### config.mk
export PLATFORM = ihp-sg13g2
export DESIGN_NAME = gc_rx_decoder_flat
export DESIGN_NICKNAME = d
export VERILOG_FILES = /design/src/rtl/gc_pkg.sv /design/src/rtl/gc_rx_decoder_if.sv /design/src/rtl/gc_line_sync.sv /design/src/rtl/gc_rx_decoder.sv /design/src/flat_wrapper.sv
export SDC_FILE = /design/constraint.sdc
export NUM_CORES = 1
export LEC_CHECK = 0
export BUFFER_PORTS_ARGS = -buffer_cell sg13g2_buf_4
export CAP_MARGIN = 20
export CORE_MARGIN = 35
export CORE_UTILIZATION = 50
export DETAILED_ROUTE_END_ITERATION = 10
export PLACE_DENSITY = 0.77
export SYNTH_ARGS = -nofsm -noshare
export SYNTH_HDL_FRONTEND = slang
export SYNTH_SLANG_ARGS = --single-unit
export TNS_END_PERCENT = 1
### constraint.sdc
create_clock -name sys_clk -period 2.4 [get_ports sys_clk]
set_input_delay 0.24 -clock sys_clk [delete_from_list [all_inputs] [get_ports sys_clk]]
set_output_delay 0.24 -clock sys_clk [all_outputs]
set_load 0.03 [all_outputs]
### src/rtl/gc_pkg.sv
// Shared definitions for the N64/GC one-wire receiver and its companion transmitter.
// Holds the timing constants (48 MHz cycles), the receive FSM encoding and a small helper.
package gc_pkg;

    localparam int unsigned ONE_US  = 48;
    localparam int unsigned TWO_US  = 96;
    localparam int unsigned FIVE_US = 240;

    typedef enum logic [1:0] {
        ST_IDLE,
        ST_LOW,
        ST_HIGH,
        ST_WAIT_HI
    } rx_state_e;

    function automatic logic [5:0] sat_inc6(input logic [5:0] v);
        return (v == 6'h3F) ? v : v + 6'd1;
    endfunction

endpackage

### src/rtl/gc_rx_decoder_if.sv
// Line-side inputs and byte-side outputs of the one-wire receiver.
// The master modport is used by the surrounding logic, the slave modport by the decoder.
interface gc_rx_decoder_if;

    logic       line_in;
    logic       tx_active;
    logic [7:0] rx_data;
    logic       rx_valid;
    logic       rx_frame_done;
    logic       rx_err;
    logic       rx_busy;
    logic [5:0] rx_byte_cnt;

    modport master (
        output line_in, tx_active,
        input  rx_data, rx_valid, rx_frame_done, rx_err, rx_busy, rx_byte_cnt
    );

    modport slave (
        input  line_in, tx_active,
        output rx_data, rx_valid, rx_frame_done, rx_err, rx_busy, rx_byte_cnt
    );

endinterface

### src/rtl/gc_line_sync.sv
// Two-flop synchronizer for the raw data line with edge detection on the synchronized level.
// Defining GC_RX_GLITCH_FILTER_EN adds a FILT_LEN-sample agreement filter after the synchronizer.
module gc_line_sync #(
    parameter int unsigned FILT_LEN = 4
) (
    input  logic sys_clk,
    input  logic reset,
    input  logic line_in,
    output logic ln,
    output logic ln_rise,
    output logic ln_fall
);

    logic sync1_q, sync1_d;
    logic sync2_q, sync2_d;
    logic ln_prev_q, ln_prev_d;

    // Idle line is high; reset to 1 so leaving reset never produces a false falling edge.
    always_ff @(posedge sys_clk) begin
        if (reset) begin
            sync1_q   <= 1'b1;
            sync2_q   <= 1'b1;
            ln_prev_q <= 1'b1;
        end else begin
            sync1_q   <= sync1_d;
            sync2_q   <= sync2_d;
            ln_prev_q <= ln_prev_d;
        end
    end

`ifdef GC_RX_GLITCH_FILTER_EN
    localparam int unsigned FW = (FILT_LEN > 1) ? $clog2(FILT_LEN) : 1;

    logic          filt_q, filt_d;
    logic [FW-1:0] filt_cnt_q, filt_cnt_d;

    // Counts consecutive samples disagreeing with the filtered level; the FILT_LEN-th one flips it.
    always_comb begin
        filt_d     = filt_q;
        filt_cnt_d = '0;
        if (sync2_q != filt_q) begin
            if (filt_cnt_q == FW'(FILT_LEN - 1)) begin
                filt_d = sync2_q;
            end else begin
                filt_cnt_d = filt_cnt_q + 1'b1;
            end
        end
    end

    always_ff @(posedge sys_clk) begin
        if (reset) begin
            filt_q     <= 1'b1;
            filt_cnt_q <= '0;
        end else begin
            filt_q     <= filt_d;
            filt_cnt_q <= filt_cnt_d;
        end
    end

    assign ln = filt_q;
`else
    assign ln = sync2_q;
`endif

    always_comb begin
        sync1_d   = line_in;
        sync2_d   = sync1_q;
        ln_prev_d = ln;
    end

    assign ln_rise = ln & ~ln_prev_q;
    assign ln_fall = ~ln & ln_prev_q;

endmodule

### src/rtl/gc_rx_decoder.sv
// N64/GC one-wire receiver: measures low pulses, assembles MSB-first bytes, checks the stop bit.
// Optional input glitch filter is enabled with `define GC_RX_GLITCH_FILTER_EN.
module gc_rx_decoder
    import gc_pkg::*;
#(
    parameter int unsigned THRESH_CYC  = TWO_US,
    parameter int unsigned MIN_LOW_CYC = 12,
    parameter int unsigned MAX_LOW_CYC = FIVE_US,
    parameter int unsigned IDLE_CYC    = FIVE_US,
    parameter int unsigned FILT_LEN    = 4
) (
    input  logic                  sys_clk,
    input  logic                  reset,
    gc_rx_decoder_if.slave        bus
);

    localparam logic [7:0] THRESH_L = 8'(THRESH_CYC);
    localparam logic [7:0] MIN_L    = 8'(MIN_LOW_CYC);
    localparam logic [7:0] MAX_L    = 8'(MAX_LOW_CYC);
    localparam logic [7:0] IDLE_L   = 8'(IDLE_CYC);

    logic ln, ln_rise, ln_fall;

    gc_line_sync #(.FILT_LEN(FILT_LEN)) u_sync (
        .sys_clk (sys_clk),
        .reset   (reset),
        .line_in (bus.line_in),
        .ln      (ln),
        .ln_rise (ln_rise),
        .ln_fall (ln_fall)
    );

    rx_state_e  state_q, state_d;
    logic [7:0] cnt_q, cnt_d;
    logic [2:0] bit_cnt_q, bit_cnt_d;
    // Only the seven most recent bits are stored; the eighth joins them directly into rx_data.
    logic [6:0] sreg_q, sreg_d;
    logic       in_frame_q, in_frame_d;
    logic [7:0] data_q, data_d;
    logic       valid_q, valid_d;
    logic       done_q, done_d;
    logic       err_q, err_d;
    logic       busy_q, busy_d;
    logic [5:0] byte_cnt_q, byte_cnt_d;
    logic       new_bit;

    always_comb begin
        state_d    = state_q;
        cnt_d      = cnt_q + 8'd1;
        bit_cnt_d  = bit_cnt_q;
        sreg_d     = sreg_q;
        in_frame_d = in_frame_q;
        data_d     = data_q;
        valid_d    = 1'b0;
        done_d     = 1'b0;
        err_d      = 1'b0;
        busy_d     = busy_q;
        byte_cnt_d = byte_cnt_q;
        new_bit    = (cnt_q < THRESH_L);

        if (bus.tx_active) begin
            state_d    = ST_IDLE;
            cnt_d      = '0;
            bit_cnt_d  = '0;
            sreg_d     = '0;
            in_frame_d = 1'b0;
            busy_d     = 1'b0;
        end else begin
            unique case (state_q)
                ST_IDLE: begin
                    cnt_d = '0;
                    if (ln_fall) begin
                        state_d    = ST_LOW;
                        bit_cnt_d  = '0;
                        sreg_d     = '0;
                        byte_cnt_d = '0;
                        in_frame_d = 1'b0;
                        busy_d     = 1'b1;
                    end else if (!ln) begin
                        // Line already low with no edge seen (e.g. after tx_active): wait it out.
                        state_d = ST_WAIT_HI;
                    end
                end
                ST_LOW: begin
                    if (cnt_q >= MAX_L) begin
                        err_d     = 1'b1;
                        bit_cnt_d = '0;
                        sreg_d    = '0;
                        cnt_d     = '0;
                        state_d   = ST_WAIT_HI;
                    end else if (ln_rise) begin
                        cnt_d = '0;
                        if (cnt_q < MIN_L) begin
                            state_d = in_frame_q ? ST_HIGH : ST_IDLE;
                            busy_d  = in_frame_q;
                        end else begin
                            state_d    = ST_HIGH;
                            in_frame_d = 1'b1;
                            sreg_d     = {sreg_q[5:0], new_bit};
                            bit_cnt_d  = bit_cnt_q + 3'd1;
                            if (bit_cnt_q == 3'd7) begin
                                data_d     = {sreg_q, new_bit};
                                valid_d    = 1'b1;
                                byte_cnt_d = sat_inc6(byte_cnt_q);
                            end
                        end
                    end
                end
                ST_HIGH: begin
                    if (ln_fall) begin
                        state_d = ST_LOW;
                        cnt_d   = '0;
                    end else if (cnt_q >= IDLE_L) begin
                        if (bit_cnt_q == 3'd1 && sreg_q[0]) begin
                            done_d = 1'b1;
                        end else begin
                            err_d = 1'b1;
                        end
                        state_d = ST_IDLE;
                        busy_d  = 1'b0;
                        cnt_d   = '0;
                    end
                end
                ST_WAIT_HI: begin
                    cnt_d = '0;
                    if (ln) begin
                        state_d = ST_IDLE;
                        busy_d  = 1'b0;
                    end
                end
            endcase
        end
    end

    always_ff @(posedge sys_clk) begin
        if (reset) begin
            state_q    <= ST_IDLE;
            cnt_q      <= '0;
            bit_cnt_q  <= '0;
            sreg_q     <= '0;
            in_frame_q <= 1'b0;
            data_q     <= '0;
            valid_q    <= 1'b0;
            done_q     <= 1'b0;
            err_q      <= 1'b0;
            busy_q     <= 1'b0;
            byte_cnt_q <= '0;
        end else begin
            state_q    <= state_d;
            cnt_q      <= cnt_d;
            bit_cnt_q  <= bit_cnt_d;
            sreg_q     <= sreg_d;
            in_frame_q <= in_frame_d;
            data_q     <= data_d;
            valid_q    <= valid_d;
            done_q     <= done_d;
            err_q      <= err_d;
            busy_q     <= busy_d;
            byte_cnt_q <= byte_cnt_d;
        end
    end

    assign bus.rx_data       = data_q;
    assign bus.rx_valid      = valid_q;
    assign bus.rx_frame_done = done_q;
    assign bus.rx_err        = err_q;
    assign bus.rx_busy       = busy_q;
    assign bus.rx_byte_cnt   = byte_cnt_q;

endmodule

### src/flat_wrapper.sv
// flat-port wrapper written by rule: the top's interface ports become plain ports
module gc_rx_decoder_flat import gc_pkg::*;
#(
    parameter int unsigned THRESH_CYC  = TWO_US,
    parameter int unsigned MIN_LOW_CYC = 12,
    parameter int unsigned MAX_LOW_CYC = FIVE_US,
    parameter int unsigned IDLE_CYC    = FIVE_US,
    parameter int unsigned FILT_LEN    = 4
)
  (sys_clk, reset, bus_line_in, bus_tx_active, bus_rx_data, bus_rx_valid, bus_rx_frame_done, bus_rx_err, bus_rx_busy, bus_rx_byte_cnt);
  gc_rx_decoder_if bus_i ();
  input  logic sys_clk;
  input  logic reset;
  input wire logic [$bits(bus_i.line_in)-1:0] bus_line_in;
  input wire logic [$bits(bus_i.tx_active)-1:0] bus_tx_active;
  output wire logic [$bits(bus_i.rx_data)-1:0] bus_rx_data;
  output wire logic [$bits(bus_i.rx_valid)-1:0] bus_rx_valid;
  output wire logic [$bits(bus_i.rx_frame_done)-1:0] bus_rx_frame_done;
  output wire logic [$bits(bus_i.rx_err)-1:0] bus_rx_err;
  output wire logic [$bits(bus_i.rx_busy)-1:0] bus_rx_busy;
  output wire logic [$bits(bus_i.rx_byte_cnt)-1:0] bus_rx_byte_cnt;
  assign bus_i.line_in = bus_line_in;
  assign bus_i.tx_active = bus_tx_active;
  assign bus_rx_data = bus_i.rx_data;
  assign bus_rx_valid = bus_i.rx_valid;
  assign bus_rx_frame_done = bus_i.rx_frame_done;
  assign bus_rx_err = bus_i.rx_err;
  assign bus_rx_busy = bus_i.rx_busy;
  assign bus_rx_byte_cnt = bus_i.rx_byte_cnt;
  gc_rx_decoder #(.THRESH_CYC(THRESH_CYC), .MIN_LOW_CYC(MIN_LOW_CYC), .MAX_LOW_CYC(MAX_LOW_CYC), .IDLE_CYC(IDLE_CYC), .FILT_LEN(FILT_LEN)) u_core (.sys_clk(sys_clk), .reset(reset), .bus(bus_i));
endmodule
After elaboration in Yosys (flattened, before gate mapping)
Index checks and enable logic that the tools add are counted.

Eq/ne operators: 20. Reductions and logical operators: 13. $add $sub $neg: 3. Bitwise operators: 10. Order comparisons: 3. Multiplexer cells: 52.

Operators with widths (number): 2-to-1 mux 6 bit (6); 2-to-1 mux 8 bit (4); 2-to-1 mux 7 bit (4); case mux 8 bit (3 select lines) (1); 2-to-1 mux 2 bit (9); 2-to-1 mux 1 bit (17); case mux 7 bit (2 select lines) (1); 2-to-1 mux 3 bit (4); case mux 6 bit (2 select lines) (1); inequality test 2 x 1 -> 1 bit (second input constant) (5); inequality test 2 bit (second input constant) (5); adder 8 x 1 -> 8 bit (second input constant) (1); >= comparator 8 bit (second input constant) (1); < comparator 8 x 4 -> 1 bit (second input constant) (1); < comparator 8 x 7 -> 1 bit (second input constant) (1); inverter 1 bit (8); case mux 2 bit (4 select lines) (1); AND reduction 4 bit (2); AND reduction 8 bit (1); AND reduction 7 bit (1); adder 6 x 1 -> 6 bit (second input constant) (1); == test 6 bit (second input constant) (1); inequality test 3 x 1 -> 1 bit (second input constant) (2); inequality test 3 x 2 -> 1 bit (second input constant) (2); other kinds (17) (21).

Output and inout port bits: 18. Register bits after elaboration: 42. Word-level logic and storage cells: 115.

Longest topological paths before layout
Gate-level depths: netlist of run 1.

Word-level depth: 7. Depth in mapped cells: 7. Mapped depth without buffers: 5.

Hierarchy
A second synthesis of run 1 with hierarchy kept.

Cells, all modules: 241. Area total of the unflattened synthesis: 3886.3 um2.

By module, submodules not included: gc_rx_decoder (sequential area each 1910.6 um2, times used 1, cells an instance 232, area an instance 3686.7 um2); gc_line_sync (sequential area each 147.0 um2, times used 1, cells an instance 9, area an instance 199.6 um2).

Worst setup path before layout of run 1
Ideal clock, no wire load.

Kind: reg2reg. Start point: register u_core.cnt_q[5]. End point: register u_core.data_q[1] (netlist: u_core.bus.rx_data[1]). Period minus slack after synthesis: 1054 ps. Setup time: 117 ps. Buffers on the path: 2. Required time: 2283 ps. Setup slack: 1346 ps. Arrival: 936 ps. Cell stages (with the launch flop): 8. Cells stage by stage: dfrbpq_1 and4_1 buf_2 nor2_1 nand3_1 buf_4 mux2_1 and2_1.

Longest elaborated chain between the ends: 3. Elaborated cells between the ends (all ways): 5. Classes of those cells: 2 x order compare; 2 x bitwise; 1 x reduce/logical.

RTL lines: from (decl) (line gc_rx_decoder.sv:34) `logic [7:0] cnt_q, cnt_d;`; from (signal assigned) (line gc_rx_decoder.sv:150) `cnt_q <= cnt_d;`; >= comparator 8 bit / < comparator 8 x 4 -> 1 bit (equally long branches) (line gc_rx_decoder.sv:85, gc_rx_decoder.sv:93); inverter 1 bit (no source line); AND reduction 6 bit (no source line) (*); to (signal assigned) (line gc_rx_decoder.sv:154) `data_q <= data_d;`; to (decl) (line gc_rx_decoder.sv:39) `logic [7:0] data_q, data_d;`.

Mark *: on every way between the ends. The rest lies on a longest branch, timed or not. A chain may end at the register's enable or synchronous reset.

Worst setup path after layout of run 1
Start point: register u_core.state_q[1]. End point: register u_core.data_q[7] (netlist: u_core.bus.rx_data[7]).

Longest elaborated chain between the ends: 2.

RTL lines: from (decl) (line gc_rx_decoder.sv:33) `rx_state_e state_q, state_d;`; from (signal assigned) (line gc_rx_decoder.sv:149) `state_q <= state_d;`; == test 2 x 1 -> 1 bit (line gc_rx_decoder.sv:69) `unique case (state_q)`; AND reduction 6 bit (no source line).

Every way passes these cells.

==> reports/qor_table.md, run 1 <==
| Item | This run |
|---|---|
| Detailed-routed wire length on Metal4 | 328 um |
| Static Leakage | 189 nW |
| Amount of wire on Metal3 after detailed routing | 3.10 mm |
| Count of TritonRoute iterations in the first routing pass | 4 |
| Die Outline Area | 0.0252 mm^2 |
| Required time of the critical path | 2510 ps |
| Count of routing violations after the opening detailed-route iteration | 135 |
| Clock sink total | 42 |
| Number of H-tree levels | 3 |
| Ant diodes | 0 |
| Slew of the pin with the lowest slew margin | 426 ps |
| Cells taking the most area after synthesis | sg13g2_dfrbpq_1 52%, sg13g2_o21ai_1 6.2%, sg13g2_mux2_1 4.6% |
| CP Max Fanout | 7 |
| Sequential share of the synthesized area | 52.3% |
| Worst-case vdd ir drop | 1.98 mV |
| Area of the placeable core | 0.00734 mm^2 |
| Worst reg2reg path startpoint | u_core.state_q[1] |
| Starting Density | 53.6% |
| Wire length on Metal2 | 3.18 mm |
| Clock Latency Late Sink | 230 ps |
| Number of hold-repair buffers added at the cts stage | 0 |
| Vias per Instance | 5.67 |
| Reg2Reg Capture Point | u_core.bus.rx_data[7] |
| Pin count of the biggest net entering global routing | 9 |
| HPWL after detailed placement | 5.13 mm |
| Power density over the cells | 277 mW/mm^2 |
| Setup repair after global routing missed its margin | no |
| Worst-case headroom to the max-slew limit | 83.0% |
| Final GP Congestion | 0.487 |
| DRC Markers | 0 |
| Avg Inst Size Synth | 16.4 um^2 |
| Filler cell count in the final layout | 387 |
| Total wire length after detailed routing | 6.61 mm |
| Fin Hold WS | 145 ps |
| Post-Place Setup Slack | 1000 ps |
| Data arrival at the endpoint of the critical path | 1520 ps |
| Hold crit path type | primary input to flop |
| Max-fanout violation count | 0 |
| Final Power | 1.29 mW |
| Number of antenna-violating nets in the routed design | 0 |
| Via count of the first global-routing pass | 1791 |
| Global-route congestion overflow total | 0 |
| Number of hold violations in the final report | 0 |
| Predominant post-synthesis flop cell | sg13g2_dfrbpq_1 |
| Slew Limit Fails | 0 |
| Die boundary width | 159 um |
| Num tapcells | 0 |
| Category of the worst setup path capture point | flop |
| Maximum clock frequency | 708 MHz |
| Status | finished clean |
| Number of cells on the worst hold path | 2 |
| Count of maximum capacitance violations | 0 |
| Number of setup violations in the final report | 0 |
| Yosys cell types | 32 |
| Clock tree from TritonCTS | done |
| Cell area after synthesis | 0.00394 mm^2 |
| Proportion of netlist area held by the largest area contributor | 52.3% |
| Min-Delay Startpoint | reset |
| Chip Height | 159 um |
| Number of instances resized during post-cts repair | 0 |
| Number of warnings reported in the yosys synthesis log | 1 |
| Global-route wire length before repair | 10.7 mm |
| CTS root buf | sg13g2_buf_4 |
| Area Growth Syn to Fin | 18.2% |
| End point of the most critical hold path | u_core.bus.rx_data[0] |
| Clock Skews | 8.98 ps |
| Buffer levels on the longest clock path | 2 |
| Overall routing resource usage | 3.63% |
| Total Nets Final | 314 |
| Row cnt | 22 |
| Gate count after technology mapping | 240 |
| Reg2reg setup slack | 990 ps |
| Clock slew at the register clock pins of the worst setup and hold paths | 50 ps |
| Tmin final | 1410 ps |
| Initial antenna violation count | 0 |
| Total Negative Setup Slacks | 0 ps |
| Post-route setup slack | 988 ps |
| Num ports | 22 |
| Buffers on Ports | 21 |
| Post CTS Setup Buffer Count | 0 |
| Most frequent cell after synthesis | sg13g2_dfrbpq_1 |
| Post-synthesis sequential element count | 42 |
| Top cells by count, synth | 42 x sg13g2_dfrbpq_1, 27 x sg13g2_o21ai_1, 23 x sg13g2_nor2_1, 19 x sg13g2_inv_1, 18 x sg13g2_nand2_1 |
| Type of element launching the critical path | flop |
| Number of buffers created by CTS | 9 |
| Per-cell routed wire length | 21.1 um |
| Start-to-end type of the worst setup path | flop to flop |
| Post-synth top area cell | sg13g2_dfrbpq_1 |
| Depth of the worst register-to-register path | 6 |
| Layout cell share with drive strength beyond 1 | 10.5% |
| Total via count after detailed routing | 1779 |
| Fin crit share | 58.8% |
cell type report:
cell class | count | area, um^2 | share of cell area (%)
clock buffer | 9 | 131 | 2.81
clock inverter | 6 | 32.7 | 0.702
inverter | 19 | 103 | 2.22
multi-input combinational | 166 | 1650 | 35.5
sequential | 42 | 2060 | 44.2
tie | 42 | 305 | 6.55
timing repair buffer | 30 | 370 | 7.96
cell families (layout without fill, tap and decap cells):
| family | Yosys count | count (layout) | synth area share, % |
|---|---|---|---|
| xor+xnor | 6 | 6 | 2.21 |
| flops | 42 | 42 | 52.3 |
| simple gates | 102 | 102 | 23.5 |
| buf+inv | 31 | 64 | 5.58 |
| compound gates | 48 | 48 | 11.7 |
| mux | 10 | 10 | 4.61 |
| other cells | 1 | 42 | 0.184 |
power breakdown:
group          total [mW]  switching [mW]  internal (mW)
clock network       0.304           0.159          0.145
logic              0.0383          0.0270         0.0112
registers           0.946         0.00226          0.944
worst max-delay path, cell delays in order (launching register included):
cell	delay (ps)
sg13g2_dfrbpq_1	220
sg13g2_nand2b_1	190
sg13g2_a21oi_1	190
sg13g2_nand3_1	210
sg13g2_buf_1	230
sg13g2_mux2_1	180
sg13g2_and2_1	80
cells in the final DEF, fill, tap and decap left out, types with 9 or more instances in the layout:
cell type / count
sg13g2_dfrbpq_1: 42
sg13g2_and2_1: 10
sg13g2_mux2_1: 10
sg13g2_tiehi: 42
sg13g2_nand2_1: 18
sg13g2_buf_4: 30
sg13g2_nor2_1: 23
sg13g2_a21oi_1: 13
sg13g2_o21ai_1: 27
sg13g2_buf_1: 9
sg13g2_nand3_1: 13
sg13g2_inv_1: 25
registers in the layout (all words and copies together), names as in the netlist, 2 cells and up:
name,count
u_core.cnt_q,8
u_core.state_q,2
u_core.bit_cnt_q,3
u_core.bus.rx_data,8
u_core.bus.rx_byte_cnt,6
u_core.sreg_q,7
through the flow:
stage / util [%] / area, um^2 / instances
2_1_floorplan: - / 4230 / 281
3_3_place_gp: 61.1 / 4490 / 299
3_5_place_dp: 61.1 / 4490 / 299
4_1_cts: 63.3 / 4650 / 314
5_1_grt: 63.3 / 4650 / 314
6_report: 63.3 / 4650 / 314
how the worst max path moves through the flow:
stage                            from                        end  slack (ps)  cells after the start
finish              u_core.state_q[1]      u_core.bus.rx_data[7]         990                      6
global route        u_core.state_q[1]      u_core.bus.rx_data[7]         830                      6
CTS                 u_core.state_q[1]      u_core.bus.rx_data[7]         980                      6
detailed placement  u_core.state_q[1]      u_core.bus.rx_data[7]        1000                      6
global placement    u_core.state_q[1]      u_core.bus.rx_data[3]        1070                      6
floorplan                       reset  u_core.bus.rx_byte_cnt[4]        1350                      6
metal layers:
metal | vias up | share of wire, % | global-route usage, %
Metal4 | 0 | 5.0 | 0.0511
Metal1 | 953 | - | -
Metal5 | - | 0 | 0
Metal2 | 763 | 48 | 8.65
Metal3 | 63 | 47 | 6.09
Note: power is estimated with default switching activity, not from simulation.
==> inputs of run 2 (changes only) <==
--- a/config.mk
+++ b/config.mk
@@ -10,7 +10,7 @@
 export CORE_MARGIN = 35
 export CORE_UTILIZATION = 50
 export DETAILED_ROUTE_END_ITERATION = 10
-export PLACE_DENSITY = 0.77
+export PLACE_DENSITY = 0.8
 export SYNTH_ARGS = -nofsm -noshare
 export SYNTH_HDL_FRONTEND = slang
 export SYNTH_SLANG_ARGS = --single-unit
==> constraint.sdc (replaced) <==
create_clock -name sys_clk -period 1.2 [get_ports sys_clk]
set_input_delay 0.12 -clock sys_clk [delete_from_list [all_inputs] [get_ports sys_clk]]
set_output_delay 0.12 -clock sys_clk [all_outputs]
set_load 0.03 [all_outputs]
==> run 2 against run 1 <==
Effect of this change: critical path depth did not move; sequential power rose by 100%; combinational power rose by 110%; die area did not move; critical endpoint unchanged.
==> reports/qor_table.md, run 2 (synthesis results as in run 1) <==
| Item | This run |
|---|---|
| Clock Skews | 6.80 ps |
| Slew of the pin with the lowest slew margin | 292 ps |
| Global-route layer with the greatest usage | Metal2 |
| Total Nets Final | 327 |
| Fin crit share | 96.5% |
| Number of cells on the worst hold path | 2 |
| Wire length on Metal2 | 3.62 mm |
| Metal2 usage | 9.40% |
| Hold crit path type | primary input to flop |
| Commonest non-fill, non-tap cells in the layout | 42 x sg13g2_tiehi, 41 x sg13g2_dfrbpq_1, 31 x sg13g2_buf_4 |
| Cells along the critical path | nor4_2 > a21oi_2 > nand3_1 > buf_4 > mux2_1 > and2_1 |
| Count of TritonRoute iterations in the first routing pass | 4 |
| Filler cell count in the final layout | 373 |
| Count of routing violations after the opening detailed-route iteration | 118 |
| Number of hold-repair buffers added at the cts stage | 0 |
| Area Growth Syn to Fin | 21.6% |
| Buffering stage count on the worst path with inverters included | 1 |
| Fin Hold WS | 73.6 ps |
| DRC Markers | 0 |
| Min-Delay Startpoint | bus_line_in |
| Die Outline Area | 0.0252 mm^2 |
| Tmin final | 1160 ps |
| Most common cell after layout, fill and taps aside | sg13g2_tiehi |
| HPWL after detailed placement | 5.54 mm |
| Type of element launching the critical path | flop |
| Slew Limit Fails | 0 |
| Number of antenna-violating nets in the routed design | 0 |
| Clock sink total | 42 |
| Num tapcells | 0 |
| Top delay family on crit path | simple AND/OR/NAND/NOR gates |
| Layout cell share with drive strength beyond 1 | 12.8% |
| Global-route congestion overflow total | 0 |
| Number of hold violations in the final report | 0 |
| Count of maximum capacitance violations | 0 |
| Routing usage on Metal4 | 0% |
| Metal3 layer usage reported by global route | 6.30% |
| Maximum clock frequency | 864 MHz |
| Worst reg2reg path startpoint | u_core.cnt_q[7] |
| Chip Height | 159 um |
| Area of the placeable core | 0.00734 mm^2 |
| Global-route wire length before repair | 11.4 mm |
| Amount of wire on Metal3 after detailed routing | 3.25 mm |
| Setup repair after global routing missed its margin | yes |
| Total wire length after detailed routing | 7.22 mm |
| Starting Density | 53.6% |
| Status | finished clean |
| Worst-case vdd ir drop | 4.01 mV |
| CP max-delay cell | sg13g2_nor4_2 |
| Start-to-end type of the worst setup path | flop to flop |
| Number of H-tree levels | 3 |
| Final standard cell count with taps included and fillers excluded | 327 |
| Ant diodes | 0 |
| Clock Latency Late Sink | 220 ps |
| Data arrival at the endpoint of the critical path | 1270 ps |
| Depth of the worst register-to-register path | 6 |
| Required time of the critical path | 1310 ps |
| Total via count after detailed routing | 1840 |
| Die boundary width | 159 um |
| Static Leakage | 182 nW |
| End point of the most critical hold path | u_core.u_sync.sync1_q |
| Final GP Congestion | 0.487 |
| Pin count of the biggest net entering global routing | 9 |
| Vias per Instance | 5.63 |
| Per-cell routed wire length | 22.1 um |
| Category of the worst setup path capture point | flop |
| Number of setup violations in the final report | 0 |
| Clock slew at the register clock pins of the worst setup and hold paths | 50 ps |
| Overall routing resource usage | 3.85% |
| Buffers on Ports | 21 |
| Slowest stage delay, CP | 230 ps |
| Power density over the cells | 541 mW/mm^2 |
| Clock tree from TritonCTS | done |
| CTS root buf | sg13g2_buf_4 |
| Reg2reg setup slack | 40 ps |
| Row cnt | 22 |
| Post-placement cell count | 311 |
| Detailed-routed wire length on Metal4 | 348 um |
| Worst-case headroom to the max-slew limit | 88.4% |
| Max-fanout violation count | 0 |
| Buffer levels on the longest clock path | 2 |
| Via count of the first global-routing pass | 1811 |
| Num ports | 22 |
| Number of buffers created by CTS | 9 |
| Initial antenna violation count | 0 |
| CP Max Fanout | 7 |
| Reg2Reg Capture Point | u_core.bus.rx_data[7] |
-- run 2: metal layers --
metal | part of all wire [%] | up-vias
Metal2 | 50 | 807
Metal1 | - | 977
Metal3 | 45 | 56
Metal4 | 4.8 | 0
Metal5 | 0 | -
-- run 2: repair_timing --
action / CTS / global route
pin swaps: 1 / 3
setup endpoints to repair: 2 / 25
setup buffers: 0 / 1
gates resized for setup: 2 / 4
-- run 2: stage by stage --
stage / instance area, um^2 / worst slack [ps] / util [%] / setup TNS, ps / total power, mW
floorplan: 4230 / 147 / - / 0 / 1.97
global placement: 4600 / 76.4 / 62.6 / 0 / 1.99
detailed placement: 4600 / 7.48 / 62.6 / 0 / 2.00
CTS: 4770 / 22.4 / 64.9 / 0 / 2.61
global route: 4790 / -31.0 / 65.2 / -114 / 2.67
finish: 4790 / 42.0 / 65.2 / 0 / 2.59
-- run 2: how the worst max path moves through the flow --
stage          cells after the start                        end  slack, ps                    start
3_3_place_gp                       6      u_core.bus.rx_data[4]         80          u_core.cnt_q[5]
5_1_grt                            5  u_core.bus.rx_byte_cnt[4]        -30  u_core.u_sync.ln_prev_q
4_1_cts                            6      u_core.bus.rx_data[7]         20          u_core.cnt_q[5]
2_1_floorplan                      7      u_core.bus.rx_data[1]        150          u_core.cnt_q[5]
3_5_place_dp                       6      u_core.bus.rx_data[7]          7          u_core.cnt_q[5]
6_report                           6      u_core.bus.rx_data[7]         40          u_core.cnt_q[7]
-- run 2: layout make-up --
| cell class | instances | area [um^2] | area share [%] |
|---|---|---|---|
| multi-input combinational | 166 | 1660 | 34.7 |
| timing repair buffer | 43 | 495 | 10.3 |
| clock buffer | 9 | 131 | 2.73 |
| inverter | 19 | 103 | 2.16 |
| sequential | 42 | 2060 | 43.0 |
| tie | 42 | 305 | 6.37 |
| clock inverter | 6 | 32.7 | 0.682 |
-- run 2: worst register-to-register path: stages (launching register included) --
cell and delay [ps]:
sg13g2_dfrbpq_1 220, sg13g2_nor4_2 230, sg13g2_a21oi_2 120, sg13g2_nand3_1 80, sg13g2_buf_4 130, sg13g2_mux2_1 170
sg13g2_and2_1 80
-- run 2: power by group --
part	total, mW	switching [mW]	internal [mW]
combinational	0.0818	0.0571	0.0246
clock	0.616	0.325	0.291
sequential	1.89	0.00566	1.89
==> inputs of run 3 (changes only) <==
--- a/config.mk
+++ b/config.mk
@@ -5,12 +5,13 @@
 export SDC_FILE = /design/constraint.sdc
 export NUM_CORES = 1
 export LEC_CHECK = 0
+export ABC_AREA = 1
 export BUFFER_PORTS_ARGS = -buffer_cell sg13g2_buf_4
 export CAP_MARGIN = 20
 export CORE_MARGIN = 35
 export CORE_UTILIZATION = 50
 export DETAILED_ROUTE_END_ITERATION = 10
-export PLACE_DENSITY = 0.8
+export PLACE_DENSITY = 0.72
 export SYNTH_ARGS = -nofsm -noshare
 export SYNTH_HDL_FRONTEND = slang
 export SYNTH_SLANG_ARGS = --single-unit
==> run 3 against run 2 <==
Effect of this change: final cell count is 8.3% higher; first-iteration DRC count down 41%; fmax is 0.36% lower; sequential power barely moved; die area decreased by 0.75%; synthesized cell count up 7.9%; setup slack got worse by 4.2 ps; sequential cell count is the same; clock-buffer cell count unchanged.
==> reports/qor_table.md, run 3 <==
| Item | This run |
|---|---|
| Global-route congestion overflow total | 0 |
| Yosys cell types | 29 |
| Status | finished clean |
| Worst-case headroom to the max-slew limit | 92.7% |
| Avg Inst Size Synth | 15.0 um^2 |
| Initial antenna violation count | 0 |
| Post-synth top area cell | sg13g2_dfrbpq_1 |
| Gate count after technology mapping | 259 |
| Placed inst area | 0.00455 mm^2 |
| Metal2 usage | 9.31% |
| Type of element launching the critical path | flop |
| Number of warnings reported in the yosys synthesis log | 1 |
| Buffer levels on the longest clock path | 2 |
| Clock Latency Late Sink | 230 ps |
| Area of the placeable core | 0.00730 mm^2 |
| Crit. path cell count | 10 |
| Data arrival at the endpoint of the critical path | 1260 ps |
| Num tapcells | 0 |
| Filler cell count in the final layout | 401 |
| Vias per Instance | 5.17 |
| Most common cell after layout, fill and taps aside | sg13g2_tiehi |
| Clock tree from TritonCTS | done |
| Number of setup violations in the final report | 0 |
| Most frequent cell after synthesis | sg13g2_dfrbpq_1 |
| Cell seen most often among critical-path stages | sg13g2_nor2b_2 |
| Number of buffers created by CTS | 9 |
| Post-synthesis sequential element count | 42 |
| Clock slew at the register clock pins of the worst setup and hold paths | 50 ps |
| Global-route layer with the greatest usage | Metal2 |
| Cells along the critical path | inv_4 > nor2_2 > nor2b_2 > nor2b_2 > nor2b_2 > nand3_1 > nor2_2 > buf_8 > nand2b_2 > a21oi_2 |
| Via count of the first global-routing pass | 1869 |
| Sequential cell area in the final layout | 0.00206 mm^2 |
| Number of cells on the worst hold path | 2 |
| Total via count after detailed routing | 1829 |
| Power density over the cells | 560 mW/mm^2 |
| Routing usage on Metal4 | 0% |
| Total wire length after detailed routing | 6.84 mm |
| Max-fanout violation count | 0 |
| Count of TritonRoute iterations in the first routing pass | 4 |
| Chip Height | 158 um |
| Cells taking the most area after synthesis | sg13g2_dfrbpq_1 53%, sg13g2_nand2_1 7.7%, sg13g2_nor2_1 6.4% |
| Clock Skews | 7.69 ps |
| Ant diodes | 0 |
| Area of all placed cells without fillers | 0.00482 mm^2 |
| Final Power | 2.70 mW |
| Slew of the pin with the lowest slew margin | 183 ps |
| Die boundary width | 158 um |
| Final GP Congestion | 0.512 |
| Metal3 layer usage reported by global route | 6.16% |
| Maximum clock frequency | 860 MHz |
| Sequential share of the synthesized area | 53.0% |
| Layout cell share with drive strength beyond 1 | 18.4% |
| Top cells by count, synth | 42 x sg13g2_dfrbpq_1, 41 x sg13g2_nand2_1, 34 x sg13g2_nor2_1, 30 x sg13g2_inv_1, 24 x sg13g2_a21oi_1 |
| Synthesized-area fraction occupied by ao, oa, aoi and oai cells | 9.90% |
| End point of the most critical hold path | u_core.bus.rx_valid |
| Tmin final | 1160 ps |
| DRC Markers | 0 |
| Top delay family on crit path | simple AND/OR/NAND/NOR gates |
| Num ports | 22 |
| Worst reg2reg path startpoint | u_core.u_sync.ln |
| Hold crit path type | primary input to flop |
| Fin Hold WS | 40.7 ps |
| Category of the worst setup path capture point | flop |
| Buffering stage count on the worst path with inverters included | 2 |
| Reg2reg setup slack | 40 ps |
| Predominant post-synthesis flop cell | sg13g2_dfrbpq_1 |
| Fin crit share | 96.9% |
| Clock sink total | 42 |
| Overall routing resource usage | 3.79% |
| Number of hold-repair buffers added at the cts stage | 0 |
| Number of hold violations in the final report | 0 |
| Slew Limit Fails | 0 |
| Min-Delay Startpoint | reset |
| Portion of netlist area occupied by mux cells | 0% |
| Footprint of the multi-input gates | 0.00158 mm^2 |
| CTS root buf | sg13g2_buf_4 |
| Simple-Gate Fraction of Synth Area | 29.2% |
| Global-route wire length before repair | 10.7 mm |
| Setup repair after global routing missed its margin | yes |
| Count of routing violations after the opening detailed-route iteration | 70 |
| Cell area after synthesis | 0.00388 mm^2 |
| Slowest stage delay, CP | 220 ps |
| CP max-delay cell | sg13g2_dfrbpq_2 |
| Buffers on Ports | 21 |
| HPWL after detailed placement | 5.25 mm |
| Main combinational cell family by area after synthesis | simple AND/OR/NAND/NOR gates |
| Count of maximum capacitance violations | 0 |
| Worst-case vdd ir drop | 5.31 mV |
| Pin count of the biggest net entering global routing | 9 |
| Number of H-tree levels | 3 |
| Post-route setup slack | 37.7 ps |
| Total Nets Final | 354 |
| Proportion of netlist area held by the largest area contributor | 53.0% |
| Row cnt | 22 |
| Commonest non-fill, non-tap cells in the layout | 42 x sg13g2_tiehi, 40 x sg13g2_dfrbpq_1, 38 x sg13g2_nand2_1 |
| Post-synthesis share of cell area spent on xor and xnor gates | 0.374% |
| Per-cell routed wire length | 19.3 um |
| Static Leakage | 173 nW |
| Required time of the critical path | 1300 ps |
| Number of antenna-violating nets in the routed design | 0 |
| Start-to-end type of the worst setup path | flop to flop |
| Depth of the worst register-to-register path | 10 |
| Post-Place Setup Slack | 9.82 ps |
| Starting Density | 53.2% |
| Die Outline Area | 0.0250 mm^2 |
| CP Max Fanout | 6 |
| Reg2Reg Capture Point | u_core.bus.rx_byte_cnt[5] |
| Area Growth Syn to Fin | 24.0% |
[run 3: stage by stage]
step           instances  TNS (ps)  utilization [%]
4_1_cts              351         0             64.6
3_5_place_dp         335         0             62.3
2_1_floorplan        300         0                -
6_report             354         0             65.9
5_1_grt              354      -332             65.9
3_3_place_gp         335         0             62.3
[run 3: metal layers]
layer,share of wire (%),wire [um],up-vias
Metal1,-,-,1005
Metal4,1.9,130,2
Metal2,54,3720,802
Metal5,0.20,14,-
Metal3,43,2970,20
[run 3: worst max path at each step]
stage	startpoint	endpoint	slack, ps
6_report	u_core.u_sync.ln	u_core.bus.rx_byte_cnt[5]	40
5_1_grt	u_core.bus.rx_byte_cnt[0]	u_core.bus.rx_byte_cnt[3]	-70
4_1_cts	u_core.u_sync.ln	u_core.bus.rx_byte_cnt[2]	30
3_5_place_dp	u_core.u_sync.ln	u_core.bus.rx_byte_cnt[2]	10
3_3_place_gp	u_core.cnt_q[5]	u_core.state_q[0]	60
2_1_floorplan	u_core.bus.rx_byte_cnt[0]	u_core.bus.rx_byte_cnt[0]	40
[run 3: cell type report]
class / count / share of cell area, %
Clock buffer: 9 / 2.71
Clock inverter: 6 / 0.678
Inverter: 34 / 4.18
Multi-Input combinational cell: 176 / 32.8
Sequential cell: 42 / 42.8
Tie cell: 42 / 6.33
Timing Repair Buffer: 45 / 10.5
[run 3: report_power, final]
group	internal (mW)	total (mW)	switching [mW]
Clock	0.291	0.621	0.330
Combinational	0.0624	0.170	0.107
Sequential	1.90	1.91	0.00897
Total	2.25	2.70	0.446
[run 3: logic make-up after synthesis]
group	after synthesis
AO/OA/AOI/OAI	40
other	1
buffers and inverters	40
flip-flops	42
AND/OR/NAND/NOR	135
XOR/XNOR	1
[run 3: worst reg2reg max path: stages, from the launching register on]
cell and delay, ps:
sg13g2_dfrbpq_2 220, sg13g2_inv_4 30, sg13g2_nor2_2 50, sg13g2_nor2b_2 150, sg13g2_nor2b_2 60, sg13g2_nor2b_2 60, sg13g2_nand3_1 120, sg13g2_nor2_2 130
sg13g2_buf_8 110, sg13g2_nand2b_2 40, sg13g2_a21oi_2 60
[run 3: timing repair]
| item | 4_1_cts | 5_1_grt |
|---|---|---|
| setup buffers | 1 | 3 |
| endpoints found under the setup margin | 2 | 25 |
| pin swaps | 0 | 5 |
| gates resized for setup | 1 | 14 |
